### config.mk
export PLATFORM = asap7
export DESIGN_NAME = mem_arbiter_flat
export DESIGN_NICKNAME = d
export VERILOG_FILES = /design/src/rtl/mem_arbiter_pkg.sv /design/src/rtl/mem_arbiter_if.sv /design/src/rtl/mem_arbiter.sv /design/src/flat_wrapper.sv
export SDC_FILE = /design/constraint.sdc
export NUM_CORES = 1
export LEC_CHECK = 0
export ABC_AREA = 1
export ABC_CLOCK_PERIOD_IN_PS = 260
export BUFFER_PORTS_ARGS = -buffer_cell BUFx4_ASAP7_75t_R
export CORE_UTILIZATION = 47
export CORNER = TC
export DETAILED_ROUTE_END_ITERATION = 6
export PLACE_DENSITY = 0.78
export SETUP_SLACK_MARGIN = 15.0
export SYNTH_ARGS = -nofsm -noshare
export SYNTH_HDL_FRONTEND = slang
export SYNTH_SLANG_ARGS = --single-unit
### constraint.sdc
# times in ps, capacitances in fF
create_clock -name clock -period 260 [get_ports clock]
set_input_delay 13 -clock clock [delete_from_list [all_inputs] [get_ports clock]]
set_output_delay 13 -clock clock [all_outputs]
set_load 1 [all_outputs]
### src/rtl/mem_arbiter_pkg.sv
// Shared types and defaults for the fetch/data memory-bus arbiter.
package mem_arbiter_pkg;
  typedef enum logic [1:0] {
    ARB_IDLE = 2'd0,
    ARB_I    = 2'd1,
    ARB_D    = 2'd2
  } arb_state_e;

  localparam int ARB_XLEN         = 32;
  localparam int ARB_MAX_D_STREAK = 4;
endpackage

### src/rtl/mem_arbiter_if.sv
// Requester and memory-side signal bundle for mem_arbiter.
interface mem_arbiter_if
  import mem_arbiter_pkg::*;
#(
  parameter int XLEN = ARB_XLEN
);
  logic            i_req;
  logic [XLEN-1:0] i_addr;
  logic [31:0]     i_rdata;
  logic            i_done;
  logic            d_load;
  logic            d_store;
  logic [XLEN-1:0] d_addr;
  logic [XLEN-1:0] d_wdata;
  logic [XLEN-1:0] d_rdata;
  logic            d_done;
  logic            m_req;
  logic            m_we;
  logic [XLEN-1:0] m_addr;
  logic [XLEN-1:0] m_wdata;
  logic            m_ack;
  logic [XLEN-1:0] m_rdata;
  logic            stall;

  modport master (
    input  i_req, i_addr, d_load, d_store, d_addr, d_wdata, m_ack, m_rdata,
    output i_rdata, i_done, d_rdata, d_done, m_req, m_we, m_addr, m_wdata, stall
  );

  modport slave (
    output i_req, i_addr, d_load, d_store, d_addr, d_wdata, m_ack, m_rdata,
    input  i_rdata, i_done, d_rdata, d_done, m_req, m_we, m_addr, m_wdata, stall
  );
endinterface

### src/rtl/mem_arbiter.sv
// Arbitrates one single-ported memory bus between instruction fetch and load/store,
// data first, with a bounded data streak so a waiting fetch is eventually served.
module mem_arbiter
  import mem_arbiter_pkg::*;
#(
  parameter int XLEN         = ARB_XLEN,
  parameter int MAX_D_STREAK = ARB_MAX_D_STREAK
) (
  input logic           clock,
  input logic           reset,
  mem_arbiter_if.master bus
);
  localparam int            SW         = (MAX_D_STREAK > 0) ? $clog2(MAX_D_STREAK + 1) : 1;
  localparam logic [SW-1:0] STREAK_MAX = SW'(MAX_D_STREAK);
  localparam bit            FAIR       = (MAX_D_STREAK > 0);

  arb_state_e      state_q, state_d;
  logic [SW-1:0]   streak_q, streak_d;
  logic            m_req_q, m_req_d;
  logic            m_we_q, m_we_d;
  logic [XLEN-1:0] m_addr_q, m_addr_d;
  logic [XLEN-1:0] m_wdata_q, m_wdata_d;
  logic [31:0]     i_rdata_q, i_rdata_d;
  logic [XLEN-1:0] d_rdata_q, d_rdata_d;
  logic            i_done_q, i_done_d;
  logic            d_done_q, d_done_d;
  logic            i_pend, d_pend, grant_i, grant_d;

  // A requester still holding its request during its own done cycle is not re-served.
  assign i_pend = bus.i_req & ~i_done_q;
  assign d_pend = (bus.d_load | bus.d_store) & ~d_done_q;

  always_comb begin
    state_d   = state_q;
    streak_d  = streak_q;
    m_req_d   = m_req_q;
    m_we_d    = m_we_q;
    m_addr_d  = m_addr_q;
    m_wdata_d = m_wdata_q;
    i_rdata_d = i_rdata_q;
    d_rdata_d = d_rdata_q;
    i_done_d  = 1'b0;
    d_done_d  = 1'b0;
    grant_i   = 1'b0;
    grant_d   = 1'b0;
    case (state_q)
      ARB_IDLE: begin
        if (d_pend && (!i_pend || !FAIR || streak_q < STREAK_MAX)) grant_d = 1'b1;
        else if (i_pend)                                            grant_i = 1'b1;
        if (grant_d) begin
          state_d   = ARB_D;
          m_req_d   = 1'b1;
          m_we_d    = bus.d_store;
          m_addr_d  = bus.d_addr;
          m_wdata_d = bus.d_wdata;
        end else if (grant_i) begin
          state_d  = ARB_I;
          m_req_d  = 1'b1;
          m_we_d   = 1'b0;
          m_addr_d = bus.i_addr;
        end
      end
      ARB_I, ARB_D: begin
        if (bus.m_ack) begin
          state_d = ARB_IDLE;
          m_req_d = 1'b0;
          if (state_q == ARB_I) begin
            i_rdata_d = bus.m_rdata[31:0];
            i_done_d  = 1'b1;
          end else begin
            d_rdata_d = bus.m_rdata;
            d_done_d  = 1'b1;
          end
        end
      end
      default: state_d = ARB_IDLE;
    endcase
    // Streak counts only data grants that overtook a waiting fetch.
    if (!bus.i_req || grant_i)                           streak_d = '0;
    else if (grant_d && i_pend && streak_q != STREAK_MAX) streak_d = streak_q + 1'b1;
  end

  always_ff @(posedge clock or negedge reset) begin
    if (!reset) begin
      state_q   <= ARB_IDLE;
      streak_q  <= '0;
      m_req_q   <= 1'b0;
      m_we_q    <= 1'b0;
      m_addr_q  <= '0;
      m_wdata_q <= '0;
      i_rdata_q <= '0;
      d_rdata_q <= '0;
      i_done_q  <= 1'b0;
      d_done_q  <= 1'b0;
    end else begin
      state_q   <= state_d;
      streak_q  <= streak_d;
      m_req_q   <= m_req_d;
      m_we_q    <= m_we_d;
      m_addr_q  <= m_addr_d;
      m_wdata_q <= m_wdata_d;
      i_rdata_q <= i_rdata_d;
      d_rdata_q <= d_rdata_d;
      i_done_q  <= i_done_d;
      d_done_q  <= d_done_d;
    end
  end

  assign bus.m_req   = m_req_q;
  assign bus.m_we    = m_we_q;
  assign bus.m_addr  = m_addr_q;
  assign bus.m_wdata = m_wdata_q;
  assign bus.i_rdata = i_rdata_q;
  assign bus.d_rdata = d_rdata_q;
  assign bus.i_done  = i_done_q;
  assign bus.d_done  = d_done_q;
  assign bus.stall   = i_pend | d_pend;
endmodule
### src/flat_wrapper.sv
// flat-port wrapper written by rule: the top's interface ports become plain ports
module mem_arbiter_flat import mem_arbiter_pkg::*;
#(
  parameter int XLEN         = ARB_XLEN,
  parameter int MAX_D_STREAK = ARB_MAX_D_STREAK
)
  (clock, reset, bus_i_req, bus_i_addr, bus_d_load, bus_d_store, bus_d_addr, bus_d_wdata, bus_m_ack, bus_m_rdata, bus_i_rdata, bus_i_done, bus_d_rdata, bus_d_done, bus_m_req, bus_m_we, bus_m_addr, bus_m_wdata, bus_stall);
  mem_arbiter_if #(.XLEN(XLEN)) bus_i ();
  input logic clock;
  input logic reset;
  input wire logic [$bits(bus_i.i_req)-1:0] bus_i_req;
  input wire logic [$bits(bus_i.i_addr)-1:0] bus_i_addr;
  input wire logic [$bits(bus_i.d_load)-1:0] bus_d_load;
  input wire logic [$bits(bus_i.d_store)-1:0] bus_d_store;
  input wire logic [$bits(bus_i.d_addr)-1:0] bus_d_addr;
  input wire logic [$bits(bus_i.d_wdata)-1:0] bus_d_wdata;
  input wire logic [$bits(bus_i.m_ack)-1:0] bus_m_ack;
  input wire logic [$bits(bus_i.m_rdata)-1:0] bus_m_rdata;
  output wire logic [$bits(bus_i.i_rdata)-1:0] bus_i_rdata;
  output wire logic [$bits(bus_i.i_done)-1:0] bus_i_done;
  output wire logic [$bits(bus_i.d_rdata)-1:0] bus_d_rdata;
  output wire logic [$bits(bus_i.d_done)-1:0] bus_d_done;
  output wire logic [$bits(bus_i.m_req)-1:0] bus_m_req;
  output wire logic [$bits(bus_i.m_we)-1:0] bus_m_we;
  output wire logic [$bits(bus_i.m_addr)-1:0] bus_m_addr;
  output wire logic [$bits(bus_i.m_wdata)-1:0] bus_m_wdata;
  output wire logic [$bits(bus_i.stall)-1:0] bus_stall;
  assign bus_i.i_req = bus_i_req;
  assign bus_i.i_addr = bus_i_addr;
  assign bus_i.d_load = bus_d_load;
  assign bus_i.d_store = bus_d_store;
  assign bus_i.d_addr = bus_d_addr;
  assign bus_i.d_wdata = bus_d_wdata;
  assign bus_i.m_ack = bus_m_ack;
  assign bus_i.m_rdata = bus_m_rdata;
  assign bus_i_rdata = bus_i.i_rdata;
  assign bus_i_done = bus_i.i_done;
  assign bus_d_rdata = bus_i.d_rdata;
  assign bus_d_done = bus_i.d_done;
  assign bus_m_req = bus_i.m_req;
  assign bus_m_we = bus_i.m_we;
  assign bus_m_addr = bus_i.m_addr;
  assign bus_m_wdata = bus_i.m_wdata;
  assign bus_stall = bus_i.stall;
  mem_arbiter #(.XLEN(XLEN), .MAX_D_STREAK(MAX_D_STREAK)) u_core (.clock(clock), .reset(reset), .bus(bus_i));
endmodule
; ---- Word-level counts from Yosys, hierarchy flattened
; Cells that the tools add are included.
[totals]
regBits = 137
in_bits = 134
out_inout_bits = 133
elab_cells = 69
[classes]
addsub = 1
order_cmp = 1
n_eq_ne = 5
mux = 27
bitwise_logic = 7
n_reduce_logical = 18
[ops]
columns = cell, n
row1 = 32-bit 2-to-1 mux, 2
row2 = 1-bit 2-to-1 mux, 18
row3 = 3-bit AND reduction, 3
row4 = 2-bit 2-to-1 mux, 3
row5 = 3-bit 2-to-1 mux, 2
row6 = 2-bit AND reduction, 3
row7 = 2-bit nonzero test, 3
row8 = 2-bit one-hot mux with 2 select lines, 1
row9 = "3-bit by 1-bit adder with 3-bit output, second input constant", 1
row10 = 1-bit logical AND, 3
row11 = "3-bit less-than comparator, second input constant", 1
row12 = "3-bit by 1-bit != test with 1-bit output, second input constant", 1
row13 = "3-bit != test, second input constant", 1
row14 = 1-bit inverter, 3
row15 = 1-bit bitwise AND, 2
row16 = "2-bit by 1-bit equality test with 1-bit output, second input constant", 1
row17 = "2-bit equality test, second input constant", 1
row18 = 1-bit zero test, 2
row19 = 2-bit zero test, 1
row20 = 1-bit logical OR, 2
row21 = "2-bit != test, second input constant", 1
row22 = 1-bit bitwise OR, 2
row23 = 1-bit one-hot mux with 2 select lines, 1
row24 = 2-bit OR reduction, 1

; ---- Depth between registers and ports, before layout
; Gate-level depths: netlist of run 1.
[depth]
depth_word = 12
mapped_depth = 8
depth_no_buf = 6

; ---- Worst setup path after synthesis of run 1
; No wires, ideal clock.
[synth_path]
path_type = reg-to-reg
from = reg u_core.i_done_q (netlist: u_core.bus.i_done)
to = reg u_core.m_wdata_q[22] (netlist: u_core.bus.m_wdata[22])
setup_ps = 24.6
t_arrival_ps = 231.2
required_time_ps = 235.4
setup_slack_ps = 4.2
path_stages_with_launch = 8
n_path_buf = 2
period_less_slack_ps = 255.8
cell_sequence = DFFASRHQNx1 NAND2x2 NOR2x2 NOR2x2 NAND2x1 BUFx6f BUFx3 OAI21x1
[synth_between]
elab_chain_len = 8
[synth_lines]
columns = item, line_no
row1 = start: declaration, mem_arbiter.sv:25  ; logic i_done_q, i_done_d;
row2 = start signal: assignment, mem_arbiter.sv:104  ; i_done_q <= i_done_d;
row3 = 1-bit inverter, mem_arbiter.sv:30  ; assign i_pend = bus.i_req & ~i_done_q;
row4 = 1-bit bitwise AND, mem_arbiter.sv:30
row5 = 1-bit zero test, mem_arbiter.sv:48  ; if (d_pend && (!i_pend || !FAIR || streak_q < STREAK_MAX)) grant_d = 1'b1;
row6 = 1-bit logical OR, mem_arbiter.sv:48
row7 = 1-bit logical AND, mem_arbiter.sv:48
row8 = 1-bit 2-to-1 mux, mem_arbiter.sv:48
row9 = 1-bit 2-to-1 mux, mem_arbiter.sv:46  ; case (state_q)
row10 = 2-bit AND reduction (no line), -
row11 = end signal: assignment, mem_arbiter.sv:101  ; m_wdata_q <= m_wdata_d;
row12 = end: declaration, mem_arbiter.sv:22  ; logic [XLEN-1:0] m_wdata_q, m_wdata_d;
; No other way between the ends. The select of a mux whose other input is x is not followed.
; A chain may end at the register's enable or synchronous reset.

; ---- Worst setup path in the final report of run 1
[layout_path]
from = reg u_core.i_done_q (netlist: u_core.bus.i_done)
to = reg u_core.m_wdata_q[28] (netlist: u_core.bus.m_wdata[28])
; The elaborated chain is that of the path after synthesis.

==> impl_results.md, run 1 <==
* Peak supply drop at 8.21 mV
* Cells after DPL at 1,259
* Layout Nets at 1,697
* Pwr/cell area at 23,500 nW/um^2
* Slowest stage delay, CP at 69 ps
* Ys Warns at 1
* Critical path required time at 324 ps
* Worst skew pair latency at 85 ps
* Total number of vias at 9,666
* Post-synth top area share at 51.1%
* CP Capture Point: u_core.bus.m_wdata[28]
* I/O Buffers at 266
* Post-Syn Area at 102 sq um
* Sequential area share after synthesis at 51.1%
* Crit path DAT at 310 ps
* Avg Cell Area, Syn at 0.133 sq um
* HPWL after DPL at 1.72 mm
* Overall global routing resource usage at 11.6%
* Critical R2R Capture: u_core.bus.m_wdata[28]
* Hold Path Depth at 6
* Area Overhead vs Synth at 71.1%
* WL/cell at 1.78 microns
* Number of clock sinks at 137
* Reg clk slew, reported paths at 18 ps
* Tcrit/Tclk final at 94.5%
* Die width at 16.7 microns
* Vias in the first global route at 8,866
* Status: finished clean
* Internal power at 2540 uW
* Final count of pins violating max slew at 0
* Cells after Synth at 763
* CTS tree: done
* Setup TNS at 0 ps
* H-tree depth at 4
* Switching power at 1540 uW
* RSZ-0062 raised after global routing: yes
* Worst R2R Start: u_core.bus.i_done
* CP max stage cell: DFFASRHQNx1
* Largest net degree at the start of global routing at 67
* Sequential power share at 30.4%
* Initial drt markers at 146
* Crit start category: register
* Switching Share at 37.8%
* Routed WL at 3.00 mm
* Commonest cells post-synth: INVx1, DFFASRHQNx1, NAND2x1
* Async S/R FF share, synth at 100%
* Chip height at 16.7 microns
* Lkg Pwr at 0.131 uW
* Final instance area at 174 sq um
* Die area at 279 sq um
* RePlAce Congestion at 0.550
* Vias per cell at 5.74
* CTS max path bufs at 2
* #FFs+latches synth at 137
* Area after DPL at 138 sq um
* Share of layout cells above drive strength 1 at 46.0%
* Number of I/O pins at 267
* Prevailing post-synth register cell: DFFASRHQNx1
* Pre-CTS setup slack at 6.42 ps
* Yosys cell types at 23
* Worst Tran Pin Value at 251 ps
* Max_slew headroom at 21.5%
* Beginning of the critical path: u_core.bus.i_done
* DRC errors left at 0
* Worst-path cell chain: NAND2x2 > NOR2x2 > NOR2x2 > NAND2x2 > BUFx3 > BUFx12f > OAI21x1
* FF-to-FF setup slack at 14 ps
* Clock Skew at 7.47 ps
* Max Fanout on Critical Path at 15
* Most frequent cell after synthesis: INVx1
* Setup violators final at 0
* Max cap viols at 0
* Max frequency at 4.07 GHz
* Final WS setup at 14.3 ps
* Clock network power share at 15.2%
* Clock root cell: BUFx4
* Worst r2r path cells at 7
* Worst setup path class: reg -> reg
* Row count at 54
* Antenna Cells at 0
* Hold Crit Class: in -> reg
* Antenna viol nets, final at 0
* Endpoints failing hold at 0
* CTS Buf Count at 17
* Core area at 213 sq um
* Gate power share at 54.5%
* CP Capture Type: register
* First-pass GRT wire length at 4.20 mm
* Final std cells w/o fill at 1,684
* Grt ovf at 0
* Ranking of synthesized cells by area: DFFASRHQNx1, OAI21x1, INVx1, NAND2x1, NOR2x1
* Final Critical Period at 246 ps
* Starting density of the core at 47.6%
* First drt pass iteration count at 3
* Dominant cell type by area after synthesis: DFFASRHQNx1
-- critical path: cells and delay by family, from the launching register on --
| kind | cells | cell delay (ps) |
|---|---|---|
| flops | 1 | 69 |
| simple gates | 4 | 88 |
| compound gates | 1 | 15 |
| buf+inv | 2 | 48 |
-- how the worst min path moves through the flow --
stage                               start                endpoint  slack, ps
after floorplan                     reset       u_core.bus.d_done         -8
after global placement    bus_d_wdata[14]  u_core.bus.m_wdata[14]         43
after detailed placement   bus_d_wdata[2]   u_core.bus.m_wdata[2]         43
after CTS                   bus_d_addr[7]    u_core.bus.m_addr[7]        -41
after global routing      bus_d_wdata[10]  u_core.bus.m_wdata[10]         -2
final                     bus_d_wdata[10]  u_core.bus.m_wdata[10]          2
-- area by class of cell --
type | instances | area (sq um)
clock buffers | 20 | 3.82
clock inverters | 12 | 2.10
fillers | 832 | 39.6
inverters | 205 | 9.04
multi-input cells | 383 | 37.4
flip-flops and latches | 137 | 51.9
well taps | 108 | 3.15
tie cells | 137 | 5.99
repair buffers | 682 | 60.4
-- state kept, by name, summed over array words and instances, names as in the netlist --
name and flops:
u_core.bus.d_done 1, u_core.bus.d_rdata 32, u_core.bus.i_done 1, u_core.bus.i_rdata 32
u_core.bus.m_addr 32, u_core.bus.m_req 1, u_core.bus.m_wdata 32, u_core.bus.m_we 1
u_core.state_q 2, u_core.streak_q 3
-- cells by family (layout without fill, tap and decap cells) --
kind of cell | count (synthesis) | in the layout | share of synthesized area [%]
other | 1 | 137 | 0.0431
buffers and inverters | 242 | 919 | 12.2
AND/OR/NAND/NOR | 214 | 214 | 19.0
AO/OA/AOI/OAI | 169 | 169 | 17.6
flip-flops | 137 | 137 | 51.1
-- cells in the final DEF (no fill, tap or decap), types with 2 or more instances in the layout --
cell type,Yosys,routed
BUFx3,13,15
BUFx10,0,19
OR3x1,2,2
DFFASRHQNx1,137,137
NAND3x1,3,3
TIEHIx1,1,137
BUFx4f,2,2
INVx5,0,3
CKINVDCx5p33,0,4
AOI21x1,3,3
AO21x1,65,65
INVx4,1,3
NAND2x2,3,4
NOR2x2,2,3
OAI21x1,100,100
INVx1,203,202
BUFx2,18,379
NOR2x1,99,98
BUFx4,0,267
NAND2x1,101,100
INVx2,1,2
BUFx6f,3,13
BUFx12f,1,4
-- power by group through the flow --
stage | logic, uW | registers [uW] | clock network, uW
3_3_place_gp | 1960 | 1240 | 0
5_1_grt | 2320 | 1250 | 642
3_5_place_dp | 1980 | 1240 | 0
2_1_floorplan | 1280 | 1230 | 0
4_1_cts | 2060 | 1230 | 623
6_report | 2220 | 1240 | 618
-- stage by stage --
| stage | util, % | power, uW | hold slack, ps |
|---|---|---|---|
| global placement | 64.5 | 3210 | 42.8 |
| CTS | 76.3 | 3920 | -41.4 |
| finish | 81.5 | 4080 | 2.09 |
| global route | 81.5 | 4210 | -1.95 |
| detailed placement | 64.5 | 3230 | 43.2 |
| floorplan | - | 2510 | -8.16 |
-- layer usage --
layer | wire (microns) | global-route usage [%]
M4 | 321 | 4.80
M6 | 0 | 0
M2 | 942 | 23.2
M7 | 0 | 0
M5 | 140 | 3.96
M3 | 1600 | 24.7
-- repair_timing --
action                                  in CTS  in global routing
setup buffers                                2                  8
resized for setup                            2                 20
hold endpoints to repair                   189                 59
hold buffers                               259                119
pin swaps                                    1                  7
endpoints found under the setup margin      17                 76
cloned                                       0                  5
No activity file was read; power rests on OpenSTA's default activity.
==> inputs of run 2 (changes only) <==
- CORE_UTILIZATION: 47 -> 48
- CTS_BUF_LIST: not set -> BUFx8_ASAP7_75t_R
- PLACE_DENSITY: 0.78 -> 0.8
==> run 2 against run 1 <==
Compared with the run above: fmax down 3.8%; clock power down 7.6%; utilization down 2.7 points; final area down 6.1%; global-route usage up 0.21 points; worst hold slack better by 0.22 ps; register-to-register slack worse by 9.7 ps; combinational power about the same; routed wire length down 9.9%; power down 1.9%; via count down 7.7%; sequential cell count unchanged; critical endpoint is now u_core.bus.m_addr[29].
==> impl_results.md, run 2 (same netlist as run 1, synthesis figures left out) <==
* Status: finished clean
* Max_slew headroom at 47.8% (+26 points)
* Largest net degree at the start of global routing at 46 (-31%)
* Gate power share at 54.8% (+0.3 points)
* Row count at 53 (-1.9%)
* RePlAce Congestion at 0.555 (+0.80%)
* CTS Buf Count at 17 (unchanged)
* First drt pass iteration count at 2 (-1)
* M4 routed WL at 299 microns (-6.9%)
* Min Hold Slack at 2.31 ps (+0.223 ps)
* CTS max path bufs at 2 (unchanged)
* HPWL after DPL at 1.77 mm (+3.0%)
* Final core utilization at 78.8% (-2.7 points)
* Total power at 4000 uW (-1.9%)
* Lkg Pwr at 0.119 uW (-8.7%)
* WL/cell at 1.76 microns (-1.4%)
* Starting density of the core at 49.0% (+1.4 points)
* Final Critical Period at 255 ps (+9.69 ps)
* Core area at 207 sq um (-2.9%)
* Peak supply drop at 8.49 mV (+3.4%)
* Number of I/O pins at 267 (unchanged)
* Worst Tran Pin Value at 167 ps (-83.9 ps)
* Max Fanout on Critical Path at 32 (+17)
* Critical path required time at 305 ps (-19 ps)
* Endpoints failing hold at 0 (unchanged)
* Grt ovf at 0 (unchanged)
* Setup TNS at 0 ps (unchanged)
* Reg clk slew, reported paths at 18 ps (about the same)
* Max frequency at 3.92 GHz (-3.8%)
* Antenna Cells at 0 (unchanged)
* Number of clock sinks at 137 (unchanged)
* Clock network power share at 14.3% (-0.9 points)
* Routed M2 length at 844 microns (-10%)
* Die area at 274 sq um (-1.8%)
* Total number of vias at 8,924 (-7.7%)
* Max cap viols at 0 (unchanged)
* CTS tree: done
* Switching Share at 38.5% (+0.70 points)
* Internal power at 2460 uW (-3.0%)
* Switching power at 1540 uW (-0.11%)
* Sequential power share at 30.9% (+0.5 points)
* Worst skew pair latency at 63 ps (-22 ps)
* First-pass GRT wire length at 4.19 mm (about the same)
* DRC errors left at 0 (unchanged)
* Setup violators final at 0 (unchanged)
* Routed WL at 2.70 mm (-9.9%)
* Vias in the first global route at 8,646 (-2.5%)
* H-tree depth at 4 (unchanged)
* I/O Buffers at 266 (unchanged)
* Share of layout cells above drive strength 1 at 40.8% (-5.2 points)
* CP Capture Type: register
* Clock Skew at 3.97 ps (-3.50 ps)
* M3 WL at 1.41 mm (-12%)
* Tcrit/Tclk final at 98.2% (+3.7 points)
* Most frequent cells in the layout: BUFx4, BUFx2, INVx1
* Final count of pins violating max slew at 0 (unchanged)
* Clock root cell: BUFx8
* Pwr/cell area at 24,500 nW/um^2 (+4.5%)
* Vias per cell at 5.80 (+1.0%)
* Hold Crit Class: in -> reg
* Worst setup path class: reg -> reg
* Antenna viol nets, final at 0 (unchanged)
* Chip height at 16.5 microns (-0.92%)
* Initial drt markers at 167 (+14%)
* Die width at 16.5 microns (-0.92%)
* Overall global routing resource usage at 11.8% (+0.21 points)
* Crit path DAT at 300 ps (-9 ps)
* Crit start category: register
* Area Overhead vs Synth at 60.7%
* Commonest non-fill, non-tap cell in the layout: BUFx4
* RSZ-0062 raised after global routing: yes
* Layout Nets at 1,554 (-8.4%)
-- run 2: changes by cell type in the layout (fill, tap and decap cells not counted), moves of 3 or more --
cell	change
BUFx3	+4
BUFx8	+16
BUFx12f	+3
INVx8	+3
BUFx2	-147
INVx5	-3
NAND2x2	+4
NAND2x1	-4
BUFx10	-17
-- run 2: power groups by stage --
stage,logic (uW),clock network (uW),registers [uW]
final,2190,571,1230
after global routing,2300,593,1250
after CTS,2050,575,1230
after detailed placement,1980,0,1250
after global placement,1950,0,1240
after floorplan,1280,0,1230
-- run 2: metal layers --
layer	global-route usage (%)	vias to the layer above
M4	4.26	166
M6	0	0
M1	-	3414
M5	4.25	2
M2	24.2	4653
M7	0	-
M3	25.0	689
-- run 2: metrics by stage --
| stage | area [sq um] | setup slack [ps] | std cells |
|---|---|---|---|
| 2_1_floorplan | 108 | 16.1 | 899 |
| 3_3_place_gp | 137 | 12.6 | 1258 |
| 3_5_place_dp | 137 | 7.31 | 1258 |
| 4_1_cts | 160 | 13.9 | 1522 |
| 5_1_grt | 163 | 10.5 | 1539 |
| 6_report | 163 | 4.58 | 1539 |
-- run 2: worst paths after layout --
kind / slack (ps) / startpoint / endpoint / cells past startpoint
setup / recovery: 5 / u_core.state_q[0] / u_core.bus.m_addr[29] / 6
setup reg to reg: 5 / u_core.state_q[0] / u_core.bus.m_addr[29] / 6
hold / removal: 2 / bus_i_addr[12] / u_core.bus.m_addr[12] / 5
hold reg to reg: 58 / u_core.bus.m_we / u_core.bus.m_we / 1
min in group asynchronous: 6 / reset / u_core.bus.m_wdata[22] / 4
max in group asynchronous: 178 / reset / u_core.streak_q[0] / 4
-- run 2: cell type report --
type / instances / area, sq um
Clock inverter: 15 / 2.84
Fill cell: 909 / 43.9
Timing Repair Buffer: 539 / 49.8
Tap cell: 106 / 3.09
Multi-Input combinational cell: 383 / 37.5
Clock buffer: 17 / 2.97
Sequential cell: 137 / 51.9
Tie cell: 137 / 5.99
Inverter: 205 / 9.05
-- run 2: critical path: stages, from the launching register on --
cell,delay (ps)
DFFASRHQNx1,73
NAND2x1,29
INVx2,21
NAND2x2,20
BUFx10,31
NAND2x1,23
OAI21x1,12
-- run 2: timing repair --
action / in CTS / in global routing
setup endpoints to repair: 16 / 81
endpoints found under the hold margin: 171 / 0
hold buffers: 232 / 0
gates cloned: 0 / 7
pin swaps: 0 / 3
resized for setup: 1 / 27
setup buffers: 0 / 10
==> inputs of run 3 (changes only) <==
- RECOVER_POWER: not set -> 50
==> run 3 against run 2 <==
Compared with the run above: routed wire length rose by 0.15%; combinational power is essentially flat; clock power about the same; critical path type unchanged; largest cell class unchanged.
==> impl_results.md, run 3 (same netlist as run 1, synthesis figures left out) <==
* DRC errors left at 0 (unchanged)
* Slowest stage delay, CP at 73 ps (about the same)
* Area after DPL at 137 sq um (unchanged)
* Area Overhead vs Synth at 60.4%
* Beginning of the critical path: u_core.state_q[0]
* Die width at 16.5 microns (unchanged)
* Layout Nets at 1,554 (unchanged)
* Worst-path cell chain: NAND2x1 > INVx2 > NAND2x2 > BUFx10 > NAND2x1 > OAI21x1
* Status: finished clean
* FF+latch area at 51.9 sq um (unchanged)
* First-pass GRT wire length at 4.19 mm (unchanged)
* Worst R2R Start: u_core.state_q[0]
* RSZ-0062 raised after global routing: yes
* Final instance area at 163 sq um (-0.14%)
* Area of the multi-input gates at 37.5 sq um (unchanged)
* Number of I/O pins at 267 (unchanged)
* Most frequent cells in the layout: BUFx4, BUFx2, INVx1
* Max_slew headroom at 47.5% (-0.31 points)
* Peak supply drop at 8.48 mV (-0.12%)
* CTS tree: done
* Vias per cell at 5.78 (-0.32%)
* Hold Crit Class: in -> reg
* Die area at 274 sq um (unchanged)
* Worst Tran Pin Value at 168 ps (+1.00 ps)
* Final Critical Period at 256 ps (+0.355 ps)
* Reg clk slew, reported paths at 18 ps (about the same)
* Endpoints failing hold at 0 (unchanged)
* Max frequency at 3.91 GHz (-0.14%)
* CP top delay family: flip-flops
* Hold Path Depth at 5 (unchanged)
* Clock Skew at 3.92 ps (-0.0489 ps)
* Max cap viols at 0 (unchanged)
* Setup TNS at 0 ps (unchanged)
* Total number of vias at 8,895 (-0.32%)
* FF-to-FF setup slack at 4 ps (about the same)
* Number of clock sinks at 137 (unchanged)
* Tcrit/Tclk final at 98.4% (+0.14 points)
* Worst setup path class: reg -> reg
* Critical R2R Capture: u_core.bus.m_addr[29]
* CTS max path bufs at 2 (unchanged)
* Lkg Pwr at 0.119 uW (-0.37%)
* Most used cell, CP: NAND2x1
* I/O Buffers at 266 (unchanged)
* CP max stage cell: DFFASRHQNx1
* Crit start category: register
* Antenna Cells at 0 (unchanged)
* Clock root cell: BUFx8
* Starting density of the core at 49.0% (unchanged)
* Setup violators final at 0 (unchanged)
* CP Capture Type: register
* RePlAce Congestion at 0.555 (unchanged)
* HPWL after DPL at 1.77 mm (unchanged)
* Overall global routing resource usage at 11.8% (unchanged)
* Row count at 53 (unchanged)
* Chip height at 16.5 microns (unchanged)
* Vias in the first global route at 8,646 (unchanged)
* Crit path DAT at 301 ps (about the same)
* Grt ovf at 0 (unchanged)
* First drt pass iteration count at 3 (+1)
* Routed WL at 2.71 mm (+0.15%)
* Filler cells at 910 (+0.11%)
* Initial drt markers at 164 (-1.8%)
* Max Fanout on Critical Path at 32 (unchanged)
* Hold EP: u_core.bus.m_addr[12]
* Worst r2r path cells at 6 (unchanged)
* Antenna viol nets, final at 0 (unchanged)
* H-tree depth at 4 (unchanged)
* Commonest non-fill, non-tap cell in the layout: BUFx4
* Critical path required time at 305 ps (about the same)
* Worst Hold Launch: bus_i_addr[12]
* CTS Buf Count at 17 (unchanged)
* Share of layout cells above drive strength 1 at 40.8% (unchanged)
* Pwr/cell area at 24,500 nW/um^2 (about the same)
* Final count of pins violating max slew at 0 (unchanged)
* Worst Path Buf+Inv at 2 (unchanged)
* Core area at 207 sq um (unchanged)
* Largest net degree at the start of global routing at 46 (unchanged)
* WL/cell at 1.76 microns (+0.15%)
* Worst skew pair latency at 63 ps (about the same)
## run 3: worst max path at each step
stage                                 end  slack (ps)  depth (start not counted)
finish              u_core.bus.m_addr[29]           4                          6
global route        u_core.bus.m_wdata[4]          10                          7
CTS                 u_core.bus.m_wdata[8]          14                          7
detailed placement  u_core.bus.m_wdata[8]           7                          7
global placement    u_core.bus.m_wdata[8]          13                          7
floorplan           u_core.bus.m_addr[22]          16                          7
## run 3: routing by layer
metal	track usage [%]	wire, microns
M2	24.2	844
M7	0	0
M3	25.0	1420
M4	4.26	297
M5	4.25	150
M6	0	0
## run 3: repair_timing
item / CTS / global route
endpoints found under the hold margin: 171 / 0
setup buffers: 0 / 10
pin swaps: 0 / 3
gates resized for setup: 1 / 27
hold buffers: 232 / 0
endpoints found under the setup margin: 16 / 81
cloned: 0 / 7
## run 3: where the power goes
part           switching [uW]  total [uW]  internal [uW]
Combinational            1060        2190           1130
Sequential                168        1230           1070
Clock                     305         571            266
## run 3: layout make-up
cell class / instances / share of cell area (%)
multi-input combinational: 383 / 23.0
tap: 106 / 1.90
tie: 137 / 3.68
inverter: 205 / 5.56
clock inverter: 15 / 1.74
sequential: 137 / 31.9
timing repair buffer: 539 / 30.4
clock buffer: 17 / 1.83
## run 3: metrics by stage
stage          hold WS, ps  setup WS (ps)  power, uW  utilization, %  cells
2_1_floorplan        -8.16           16.1       2510               -    899
3_3_place_gp          35.9           12.6       3200            66.3   1258
3_5_place_dp          36.1           7.31       3220            66.3   1258
4_1_cts              0.493           13.9       3850            77.4   1522
5_1_grt               1.69           10.5       4140            78.7   1539
6_report              2.42           4.22       4000            78.7   1539
## run 3: tightest hold or removal path: stages
cell     delay [ps]
BUFx4            22
INVx1            11
OAI21x1          10
NAND2x1          14
OAI21x1          10
